[config.mk]
export PLATFORM = ihp-sg13g2
export DESIGN_NAME = cam_match_serializer_flat
export DESIGN_NICKNAME = d
export VERILOG_FILES = /design/src/rtl/cam_match_serializer_if.sv /design/src/rtl/cam_match_serializer.sv /design/src/flat_wrapper.sv
export SDC_FILE = /design/constraint.sdc
export NUM_CORES = 1
export LEC_CHECK = 0
export BUFFER_PORTS_ARGS = -buffer_cell sg13g2_buf_2
export CAP_MARGIN = 10
export CORE_UTILIZATION = 25
export DETAILED_ROUTE_END_ITERATION = 10
export GPL_ROUTABILITY_DRIVEN = 0
export HOLD_SLACK_MARGIN = 0.02
export PLACE_DENSITY = 0.48
export SYNTH_ARGS = -nofsm -noshare
export SYNTH_HDL_FRONTEND = slang
export SYNTH_SLANG_ARGS = --single-unit
[constraint.sdc]
create_clock -name clk -period 3.7 [get_ports clk]
set_input_delay 0.185 -clock clk [delete_from_list [all_inputs] [get_ports clk]]
set_output_delay 0.185 -clock clk [all_outputs]
set_load 0.01 [all_outputs]
[src/rtl/cam_match_serializer_if.sv]
// Handshake and data bundle between the CAM front end, the match serializer
// and the downstream index consumer.
interface cam_match_serializer_if #(
  parameter int unsigned N  = 16,
  parameter int unsigned AW = 4
);
  logic          start;
  logic [N-1:0]  match_vec;
  logic          busy;
  logic          idx_valid;
  logic [AW-1:0] idx;
  logic          idx_ready;
  logic          last;
  logic [AW:0]   match_count;
  logic          none;

  modport master (
    output start, match_vec, idx_ready,
    input  busy, idx_valid, idx, last, match_count, none
  );

  modport slave (
    input  start, match_vec, idx_ready,
    output busy, idx_valid, idx, last, match_count, none
  );
endinterface

[src/rtl/cam_match_serializer.sv]
// Captures one CAM match vector per start and streams the indices of its set
// bits, lowest first, over a valid/ready handshake.
module cam_match_serializer #(
  parameter int unsigned N  = 16,
  parameter int unsigned AW = 4
) (
  input logic                   clk,
  input logic                   rst_n,
  cam_match_serializer_if.slave bus
);

  typedef enum logic {IDLE, EMIT} state_e;

  state_e        state_q;
  logic [N-1:0]  pending_q;
  logic [N-1:0]  pending_d;
  logic [AW:0]   match_count_q;
  logic          none_q;

  logic [AW-1:0] low_idx;
  logic [AW:0]   popcnt;
  logic          one_left;

  always_comb begin
    low_idx = '0;
    for (int unsigned i = 0; i < N; i++) begin
      if (pending_q[N-1-i]) low_idx = AW'(N-1-i);
    end
  end

  always_comb begin
    popcnt = '0;
    for (int unsigned i = 0; i < N; i++) begin
      popcnt = popcnt + (AW+1)'(bus.match_vec[i]);
    end
  end

  // x & (x-1) drops the lowest set bit, i.e. the index currently presented.
  assign pending_d = pending_q & (pending_q - N'(1));
  assign one_left  = (pending_q != '0) && (pending_d == '0);

  always_ff @(posedge clk) begin
    if (!rst_n) begin
      state_q       <= IDLE;
      pending_q     <= '0;
      match_count_q <= '0;
      none_q        <= 1'b0;
    end else begin
      none_q <= 1'b0;
      case (state_q)
        IDLE: begin
          if (bus.start) begin
            match_count_q <= popcnt;
            if (bus.match_vec != '0) begin
              pending_q <= bus.match_vec;
              state_q   <= EMIT;
            end else begin
              none_q <= 1'b1;
            end
          end
        end
        EMIT: begin
          if (bus.idx_ready) begin
            pending_q <= pending_d;
            if (one_left) state_q <= IDLE;
          end
        end
        default: state_q <= IDLE;
      endcase
    end
  end

  assign bus.busy        = (state_q == EMIT);
  assign bus.idx_valid   = (state_q == EMIT);
  assign bus.idx         = (state_q == EMIT) ? low_idx : '0;
  assign bus.last        = (state_q == EMIT) && one_left;
  assign bus.match_count = match_count_q;
  assign bus.none        = none_q;

endmodule
[src/flat_wrapper.sv]
// flat-port wrapper written by rule: the top's interface ports become plain ports
module cam_match_serializer_flat 
#(
  parameter int unsigned N  = 16,
  parameter int unsigned AW = 4
)
  (clk, rst_n, bus_start, bus_match_vec, bus_idx_ready, bus_busy, bus_idx_valid, bus_idx, bus_last, bus_match_count, bus_none);
  cam_match_serializer_if #(.N(N), .AW(AW)) bus_i ();
  input logic clk;
  input logic rst_n;
  input wire logic [$bits(bus_i.start)-1:0] bus_start;
  input wire logic [$bits(bus_i.match_vec)-1:0] bus_match_vec;
  input wire logic [$bits(bus_i.idx_ready)-1:0] bus_idx_ready;
  output wire logic [$bits(bus_i.busy)-1:0] bus_busy;
  output wire logic [$bits(bus_i.idx_valid)-1:0] bus_idx_valid;
  output wire logic [$bits(bus_i.idx)-1:0] bus_idx;
  output wire logic [$bits(bus_i.last)-1:0] bus_last;
  output wire logic [$bits(bus_i.match_count)-1:0] bus_match_count;
  output wire logic [$bits(bus_i.none)-1:0] bus_none;
  assign bus_i.start = bus_start;
  assign bus_i.match_vec = bus_match_vec;
  assign bus_i.idx_ready = bus_idx_ready;
  assign bus_busy = bus_i.busy;
  assign bus_idx_valid = bus_i.idx_valid;
  assign bus_idx = bus_i.idx;
  assign bus_last = bus_i.last;
  assign bus_match_count = bus_i.match_count;
  assign bus_none = bus_i.none;
  cam_match_serializer #(.N(N), .AW(AW)) u_core (.clk(clk), .rst_n(rst_n), .bus(bus_i));
endmodule
Yosys cells after proc, flatten, opt, wreduce, memory -nomap -nowiden
Cells that the tools add are included.
{"block": "totals", "register_bits": 23, "word_cells": 62}
{"block": "op_classes", "n_addsub": 16, "n_eq_ne": 3, "n_mux": 27, "bitwise": 4, "reduce_logical": 8}
{"op": "5-bit by 1-bit adder with 5-bit output", "n": 14}
{"op": "4-bit two-way mux", "n": 17}
{"op": "16-bit two-way mux", "n": 3}
{"op": "16-bit one-hot mux with 2 select lines", "n": 1}
{"op": "16-bit nonzero test", "n": 2}
{"op": "16-bit AND", "n": 1}
{"op": "16-bit logical NOT", "n": 1}
{"op": "16-bit by 1-bit subtractor with 16-bit output (second input constant)", "n": 1}
{"op": "1-bit two-way mux", "n": 5}
{"op": "2-bit != test (second input constant)", "n": 2}
{"op": "1-bit NOT", "n": 3}
{"op": "3-bit AND reduction", "n": 1}
{"op": "3-bit OR reduction", "n": 1}
{"op": "1-bit by 1-bit adder with 2-bit output", "n": 1}
{"op": "1-bit logical AND", "n": 2}
{"op": "2-bit by 1-bit != test with 1-bit output (second input constant)", "n": 1}
{"op": "1-bit one-hot mux with 2 select lines", "n": 1}
{"op": "2-bit AND reduction", "n": 1}

Depth between registers and ports, before layout
Gate-level depths: netlist (run 1).
{"block": "depth", "depth_word": 17, "mapped_depth": 11, "depth_no_buf": 10}

Worst setup path before layout (run 1)
No wires, ideal clock.
{"block": "synth_path", "kind": "input to register", "start": "input bus_match_vec[10]", "end": "register u_core.match_count_q[1] (netlist: u_core.bus.match_count[1])", "arrival_ps": 1555, "required_time_ps": 3575, "slack_ps": 2021, "stages": 10, "path_buffers": 0, "path_cell_list": "xor2_1 xnor2_1 xnor2_1 xnor2_1 a21oi_1 o21ai_1 nand3b_1 a221oi_1 mux2_1 a21oi_2"}
{"block": "synth_via", "elab_chain_len": 6}
{"element": "start, declared", "line_no": "flat_wrapper.sv:12", "source": "input wire logic [$bits(bus_i.match_vec)-1:0] bus_match_vec;"}
{"element": "5-bit by 1-bit adder with 5-bit output (6 in a row)", "line_no": "cam_match_serializer.sv:34", "source": "popcnt = popcnt + (AW+1)'(bus.match_vec[i]);"}
{"element": "end signal, assigned", "line_no": "cam_match_serializer.sv:53", "source": "match_count_q <= popcnt;"}
{"element": "end, declared", "line_no": "cam_match_serializer.sv:17", "source": "logic [AW:0] match_count_q;"}
No other way between the ends.
A chain may end at the register's enable or synchronous reset.

Worst setup path after layout (run 1)
{"block": "layout_path", "start": "register u_core.pending_q[0]", "end": "output bus_last"}
{"block": "layout_via", "elab_chain_len": 5, "word_cells_on_any_way": 6, "cone_classes": "1 x add/sub; 1 x bitwise; 4 x reduce/logical"}
{"element": "start, declared", "line_no": "cam_match_serializer.sv:15", "source": "logic [N-1:0] pending_q;"}
{"element": "start signal, assigned", "line_no": "cam_match_serializer.sv:55", "source": "pending_q <= bus.match_vec;"}
{"element": "start signal, assigned", "line_no": "cam_match_serializer.sv:64", "source": "pending_q <= pending_d;"}
{"element": "16-bit by 1-bit subtractor with 16-bit output", "line_no": "cam_match_serializer.sv:39", "source": "assign pending_d = pending_q & (pending_q - N'(1));"}
{"element": "16-bit AND", "line_no": "cam_match_serializer.sv:39"}
{"element": "16-bit logical NOT", "line_no": "cam_match_serializer.sv:40", "source": "assign one_left = (pending_q != '0) && (pending_d == '0);"}
{"element": "1-bit logical AND *", "line_no": "cam_match_serializer.sv:40"}
{"element": "1-bit logical AND *", "line_no": "cam_match_serializer.sv:76", "source": "assign bus.last = (state_q == EMIT) && one_left;"}
{"element": "end, declared", "line_no": "flat_wrapper.sv:17", "source": "output wire logic [$bits(bus_i.last)-1:0] bus_last;"}
Mark *: on every way between the ends. The rest lies on a longest branch, timed or not.

==> results of run 1 <==
## placed cells by master (no fill, tap or decap), types with 3 or more instances in the layout
cell,netlist,layout
or2_1,8,8
nor2_1,36,36
a221oi_1,6,6
nor2b_1,5,5
o21ai_1,26,26
xnor2_1,19,19
nand4_1,4,4
a21oi_1,23,23
mux2_1,5,5
nor3_1,14,14
inv_1,15,16
nand3b_1,3,3
buf_2,1,32
a21o_1,12,12
a22oi_1,18,18
buf_1,12,12
xor2_1,7,7
and2_1,8,8
buf_4,1,5
tiehi,1,23
nand2b_1,4,4
nand3_1,8,8
nor4_1,5,5
dfrbpq_1,23,23
nand2_1,17,17
## final cells by class
| type | instances | area [sq um] | area share |
|---|---|---|---|
| Multi-Input combinational cell | 240 | 2470 | 0.574 |
| Sequential cell | 23 | 1130 | 0.262 |
| Timing Repair Buffer | 44 | 377 | 0.0878 |
| Tie cell | 23 | 167 | 0.0389 |
| Inverter | 15 | 81.6 | 0.0190 |
| Clock buffer | 5 | 72.6 | 0.0169 |
| Clock inverter | 1 | 5.44 | 0.00127 |
## power by group through the flow
stage | registers (W) | logic (W) | clock network [W]
floorplan | 0.000379 | 0.000215 | 0
CTS | 0.000377 | 0.000290 | 0.000116
global placement | 0.000382 | 0.000286 | 0
global route | 0.000379 | 0.000320 | 0.000127
detailed placement | 0.000382 | 0.000288 | 0
finish | 0.000377 | 0.000288 | 0.000113
## routing by layer
metal	vias to the layer above	routed length, um
Metal4	0	145
Metal3	31	4160
Metal5	-	0
Metal2	960	4900
Metal1	1148	-
## sequential cells by signal, summed over array words and instances (netlist names)
register / cells
u_core.pending_q: 16
u_core.bus.match_count: 5
u_core.bus.busy: 1
u_core.bus.none: 1
## worst register-to-register path: stages (launching register included)
cell	delay (ns)
dfrbpq_1	0.25
nor4_2	0.31
nand4_1	0.39
or2_1	0.22
mux2_1	0.12
or3_1	0.15
a221oi_1	0.20
a21oi_1	0.12
nor2_1	0.08
nor2_1	0.05
## logic make-up (layout without fill, tap and decap cells)
logic type,after synthesis,count (layout),synth area share
DFF,23,23,0.297
other,1,23,0.00191
AOI/OAI and AO/OA,86,86,0.236
xor gates and xnor gates,26,26,0.0995
buffers and inverters,29,65,0.0507
and+or+nand+nor,123,123,0.291
muxes,5,5,0.0239
## worst min path at each step
stage	cells past startpoint	endpoint	startpoint
2_1_floorplan	1	u_core.bus.match_count[4]	rst_n
3_3_place_gp	2	u_core.bus.match_count[1]	u_core.bus.match_count[1]
3_5_place_dp	2	u_core.bus.match_count[1]	u_core.bus.match_count[1]
4_1_cts	2	u_core.bus.match_count[4]	rst_n
5_1_grt	2	u_core.bus.match_count[4]	rst_n
6_report	2	u_core.bus.match_count[4]	rst_n
## metrics by stage
| step | power [W] | util |
|---|---|---|
| after global placement | 0.000668 | 0.284 |
| after detailed placement | 0.000670 | 0.284 |
| after floorplan | 0.000594 | - |
| after global routing | 0.000825 | 0.289 |
| final | 0.000778 | 0.289 |
| after CTS | 0.000783 | 0.289 |
==> results.sh, run 1 <==
export IMPL_cts_setup_buffers=0
export IMPL_finish_instance_area_sq_mm=0.00430
export IMPL_first_global_vias=2155
export IMPL_port_buffers=32
export IMPL_grt_total_usage=0.0499
export IMPL_drt_iter0_drc=98
export IMPL_ir_drop_mv=1.96
export IMPL_critPathLaunch="u_core.pending_q[0]"
export IMPL_drive_gt1_frac=0.123
export IMPL_drt_pass1_iter_count=4
export IMPL_gr_total_overflow=0
export IMPL_cts_resized=0
export IMPL_cp_top_family="simple AND/OR/NAND/NOR gates"
export IMPL_yosysMostFrequentCell="nor2_1"
export IMPL_r2r_setup_slack_ns=1.70
export IMPL_setup_tns_ns=0
export IMPL_globalRoutemetal2Util=0.123
export IMPL_antenna_left=0
export IMPL_tapCellCount=0
export IMPL_dp_cells=345
export IMPL_synthTopCellsByArea="dfrbpq_1 (30%), xnor2_1 (7.3%), nor2_1 (6.9%)"
export IMPL_wl_per_cell_um=26.2
export IMPL_p_clk_frac=0.145
export IMPL_arrival_ns=2.04
export IMPL_drt_wl_total_mm=9.21
export IMPL_cp_required_ns=3.51
export IMPL_viasPerCell=6.09
export IMPL_crit_slowest_cell="nand4_1"
export IMPL_grt_use_metal3=0.0815
export IMPL_layout_nets=372
export IMPL_clk_pin_slew_ns=0.05
export IMPL_worstSetupEndpointType="output pin"
export IMPL_cts_tree="done"
export IMPL_maxCapViolations=0
export IMPL_p_int_w=0.000535
export IMPL_cp_endpoint="bus_last"
export IMPL_start_util=0.255
export IMPL_synth_top_area_frac=0.297
export IMPL_yosys_most_used_dff="dfrbpq_1"
export IMPL_vias=2139
export IMPL_hp_class="in -> reg"
export IMPL_ys_seq_area_frac=0.297
export IMPL_die_w_um=158
export IMPL_coreArea_sq_mm=0.0149
export IMPL_drv_slew=0
export IMPL_ioPinCount=33
export IMPL_place_ws_ns=1.63
export IMPL_reg2reg_depth=9
export IMPL_num_rows=32
export IMPL_synth_top_cell_by_area="dfrbpq_1"
export IMPL_metal4_usage=0
export IMPL_crit_buf_inv=1
export IMPL_max_slew_margin_rel=0.852
export IMPL_whs_ns=0.173
export IMPL_syn_instance_count=293
export IMPL_power_switching_w=0.000242
export IMPL_finalHoldViolCount=0
export IMPL_pwr_share_seq=0.485
export IMPL_ys_ff_latch=23
export IMPL_stdcell_count=351
export IMPL_avgSynthCellArea_sq_um=12.9
export IMPL_power_density_mw_per_mm2=181
export IMPL_grt_max_degree=9
export IMPL_crit_type="reg -> out"
export IMPL_final_min_clock_period_ns=2.23
export IMPL_gr_max_usage_layer="Metal2"
export IMPL_worstPathMaxFanout=7
export IMPL_syn2layout_area_growth_pct=13.3
export IMPL_swShare=0.311
export IMPL_rr_endpoint="u_core.bus.busy"
export IMPL_cts_hold_buf=0
export IMPL_clock_latency_ns=0.19
export IMPL_cts_root_buffer="buf_4"
export IMPL_antenna_found_initial=0
export IMPL_fin_crit_sh=0.602
export IMPL_startpoint_type="flop"
export IMPL_netlist_area_sq_mm=0.00379
export IMPL_slowest_delay_ns=0.39
export IMPL_status="finished clean"
export IMPL_worstPathCellList="nor4_2, nand4_1, or2_1, mux2_1, or3_1, a221oi_1, and2_1, buf_2"
export IMPL_drc=0
export IMPL_fill_cells=1053
export IMPL_fmax_mhz=449
export IMPL_r2r_start="u_core.pending_q[0]"
export IMPL_cts_max_path_buffers=2
export IMPL_path_depth=8
export IMPL_synth_lib_cells_used_distinct=32
export IMPL_worst_slack_ns=1.47
export IMPL_synth_warnings=1
export IMPL_synth_top_cells_by_count="nor2_1 (36), o21ai_1 (26), a21oi_1 (23), dfrbpq_1 (23), xnor2_1 (19)"
export IMPL_cts_buffers=5
export IMPL_power_leakage_nw=667
export IMPL_grt_setup_unrepaired="no"
export IMPL_fp_dieH_um=158
export IMPL_dieArea_sq_mm=0.0250
export IMPL_comb_power_share=0.370
export IMPL_diodes=0
export IMPL_setup_viol=0
export IMPL_drv_fanout=0
export IMPL_final_setup_skew_ns=0.00358
export IMPL_grt_pass1_wl_mm=14.2
export IMPL_cts_num_sinks=23
export IMPL_cts_max_level=2
export IMPL_postPlaceCellArea_sq_mm=0.00422
export IMPL_post_dp_hpwl_mm=7.51
export IMPL_worstMarginPinSlew_ns=0.372
(Power assumes the default switching activity.)
==> inputs of run 2 (changes only) <==
Clock period 3.7 ns to 2.1 ns, I/O delays scaled along.
==> run 2 against run 1 <==
  * Combinational power up 79%
  * Setup slack worse by 1.3 ns
  * Sequential share of layout area down 0.27 points
  * Cell count up 1.7%
  * Sequential power up 76%
  * Die area unchanged
  * Hold slack worse by 0.091 ns
  * Clock skew up 0.0063 ns
  * Wire length up 0.22%
  * Register-to-register slack worse by 1.3 ns
  * Count of clock-buffer cells in the layout unchanged
  * Critical endpoint unchanged
==> results.sh, run 2 (synthesis results as in run 1) <==
export IMPL_status="finished clean"
export IMPL_port_buffers=32
export IMPL_comb_power_share=0.375
export IMPL_syn2layout_area_growth_pct=14.5
export IMPL_first_global_vias=2270
export IMPL_fmax_mhz=526
export IMPL_dr_max_layer_used="Metal5"
export IMPL_layout_nets=378
export IMPL_grt_setup_unrepaired="no"
export IMPL_crit_type="reg -> out"
export IMPL_coreArea_sq_mm=0.0149
export IMPL_grt_pass1_wl_mm=14.6
export IMPL_cts_root_buffer="buf_4"
export IMPL_cts_max_path_buffers=2
export IMPL_reg2reg_depth=9
export IMPL_worstPathCellList="nor4_2, nand4_1, or2_1, mux2_1, or3_1, a221oi_1, and2_1, buf_2"
export IMPL_ioPinCount=33
export IMPL_fill_cells=1069
export IMPL_grt_max_degree=9
export IMPL_diodes=0
export IMPL_largest_reg_flops=16
export IMPL_multi_input_area_sq_mm=0.00247
export IMPL_drv_fanout=0
export IMPL_final_common_cell="nor2_1"
export IMPL_cts_buffers=5
export IMPL_fp_dieH_um=158
export IMPL_pwr_share_seq=0.482
export IMPL_cts_max_level=2
export IMPL_final_cell_mix="nor2_1 (36), buf_2 (33), o21ai_1 (26)"
export IMPL_final_min_clock_period_ns=1.90
export IMPL_clock_latency_ns=0.20
export IMPL_worstSetupEndpointType="output pin"
export IMPL_cts_hold_buf=0
export IMPL_whs_ns=0.0820
export IMPL_crit_slowest_cell="nand4_1"
export IMPL_final_setup_skew_ns=0.00984
export IMPL_worstHoldEndpoint="u_core.bus.match_count[2]"
export IMPL_power_switching_w=0.000429
export IMPL_worstHoldPathCells=3
export IMPL_dp_cells=351
export IMPL_r2r_setup_slack_ns=0.37
export IMPL_cts_tree="done"
export IMPL_power_leakage_nw=662
export IMPL_startpoint_type="flop"
export IMPL_worstMarginPinSlew_ns=0.371
export IMPL_metal3_length_mm=4.15
export IMPL_power_density_mw_per_mm2=317
export IMPL_wl_metal4_um=268
export IMPL_tapCellCount=0
export IMPL_drive_gt1_frac=0.123
export IMPL_setup_viol=0
export IMPL_dieArea_sq_mm=0.0250
export IMPL_num_rows=32
export IMPL_viasPerCell=6.13
export IMPL_seq_area_sq_mm=0.00113
export IMPL_fin_crit_sh=0.905
export IMPL_stdcell_count=357
export IMPL_p_int_w=0.000948
export IMPL_postPlaceCellArea_sq_mm=0.00426
export IMPL_post_dp_hpwl_mm=7.55
export IMPL_worstHoldStart="rst_n"
export IMPL_drt_iter0_drc=118
export IMPL_drt_wl_total_mm=9.23
export IMPL_slowest_delay_ns=0.27
export IMPL_maxCapViolations=0
export IMPL_worstPathMaxFanout=7
export IMPL_place_ws_ns=0.176
export IMPL_r2r_start="u_core.pending_q[9]"
export IMPL_cp_required_ns=2.00
export IMPL_cts_num_sinks=23
export IMPL_max_slew_margin_rel=0.852
export IMPL_cts_resized=0
export IMPL_drc=0
export IMPL_regMostFlops="u_core.pending_q"
export IMPL_die_w_um=158
export IMPL_setup_tns_ns=0
export IMPL_start_util=0.255
export IMPL_grt_total_usage=0.0508
export IMPL_gr_total_overflow=0
export IMPL_vias=2187
export IMPL_hp_class="in -> reg"
export IMPL_ir_drop_mv=4.89
export IMPL_drv_slew=0
export IMPL_rr_endpoint="u_core.bus.busy"
export IMPL_cts_setup_buffers=0
export IMPL_drt_pass1_iter_count=4
export IMPL_clk_pin_slew_ns=0.05
export IMPL_worst_slack_ns=0.199
export IMPL_antenna_left=0
export IMPL_finalHoldViolCount=0
export IMPL_swShare=0.311
export IMPL_wl_per_cell_um=25.9
export IMPL_wl_metal2_mm=4.80
export IMPL_antenna_found_initial=0
export IMPL_arrival_ns=1.80
export IMPL_finish_instance_area_sq_mm=0.00434
export IMPL_p_clk_frac=0.143
[run 2: cell count changes in the layout (fill, tap and decap cells not counted), sizes merged]
cell	previous run	this run
buf	49	55
[run 2: through the flow]
step / utilization / total power (W)
4_1_cts: 0.292 / 0.00139
6_report: 0.292 / 0.00138
3_5_place_dp: 0.287 / 0.00119
2_1_floorplan: - / 0.00105
3_3_place_gp: 0.287 / 0.00118
5_1_grt: 0.292 / 0.00147
[run 2: layout make-up]
type | instances | area share
sequential | 23 | 0.260
inverter | 15 | 0.0188
timing repair buffer | 50 | 0.0974
clock inverter | 1 | 0.00125
tie | 23 | 0.0384
clock buffer | 5 | 0.0167
multi-input combinational | 240 | 0.568
[run 2: metal layers]
| layer | vias to the layer above | GRT usage |
|---|---|---|
| Metal5 | - | 0 |
| Metal1 | 1159 | - |
| Metal4 | 2 | 0 |
| Metal2 | 988 | 0.126 |
| Metal3 | 38 | 0.0819 |
[run 2: worst max-delay path, delay by kind of cell, from the launching register on]
family                 cells  cell delay, ns
buffers and inverters      1            0.08
AO/OA/AOI/OAI              1            0.20
flip-flops                 1            0.26
multiplexers               1            0.12
AND/OR/NAND/NOR            5            0.95
[run 2: worst max-delay path by stage]
| stage | end | cells after the start | from | slack (ns) |
|---|---|---|---|---|
| final | bus_last | 8 | u_core.pending_q[9] | 0.20 |
| after global routing | bus_last | 8 | u_core.pending_q[9] | 0.05 |
| after CTS | bus_last | 8 | u_core.pending_q[9] | 0.15 |
| after detailed placement | u_core.bus.match_count[1] | 11 | bus_match_vec[8] | 0.18 |
| after global placement | u_core.bus.match_count[1] | 11 | bus_match_vec[2] | 0.24 |
| after floorplan | u_core.bus.match_count[1] | 10 | bus_match_vec[10] | 0.50 |
[run 2: power groups by stage]
stage	clock [W]	combinational [W]	sequential, W
final	0.000197	0.000516	0.000665
after global routing	0.000223	0.000574	0.000670
after CTS	0.000207	0.000517	0.000665
after detailed placement	0	0.000513	0.000674
after global placement	0	0.000510	0.000674
after floorplan	0	0.000379	0.000667
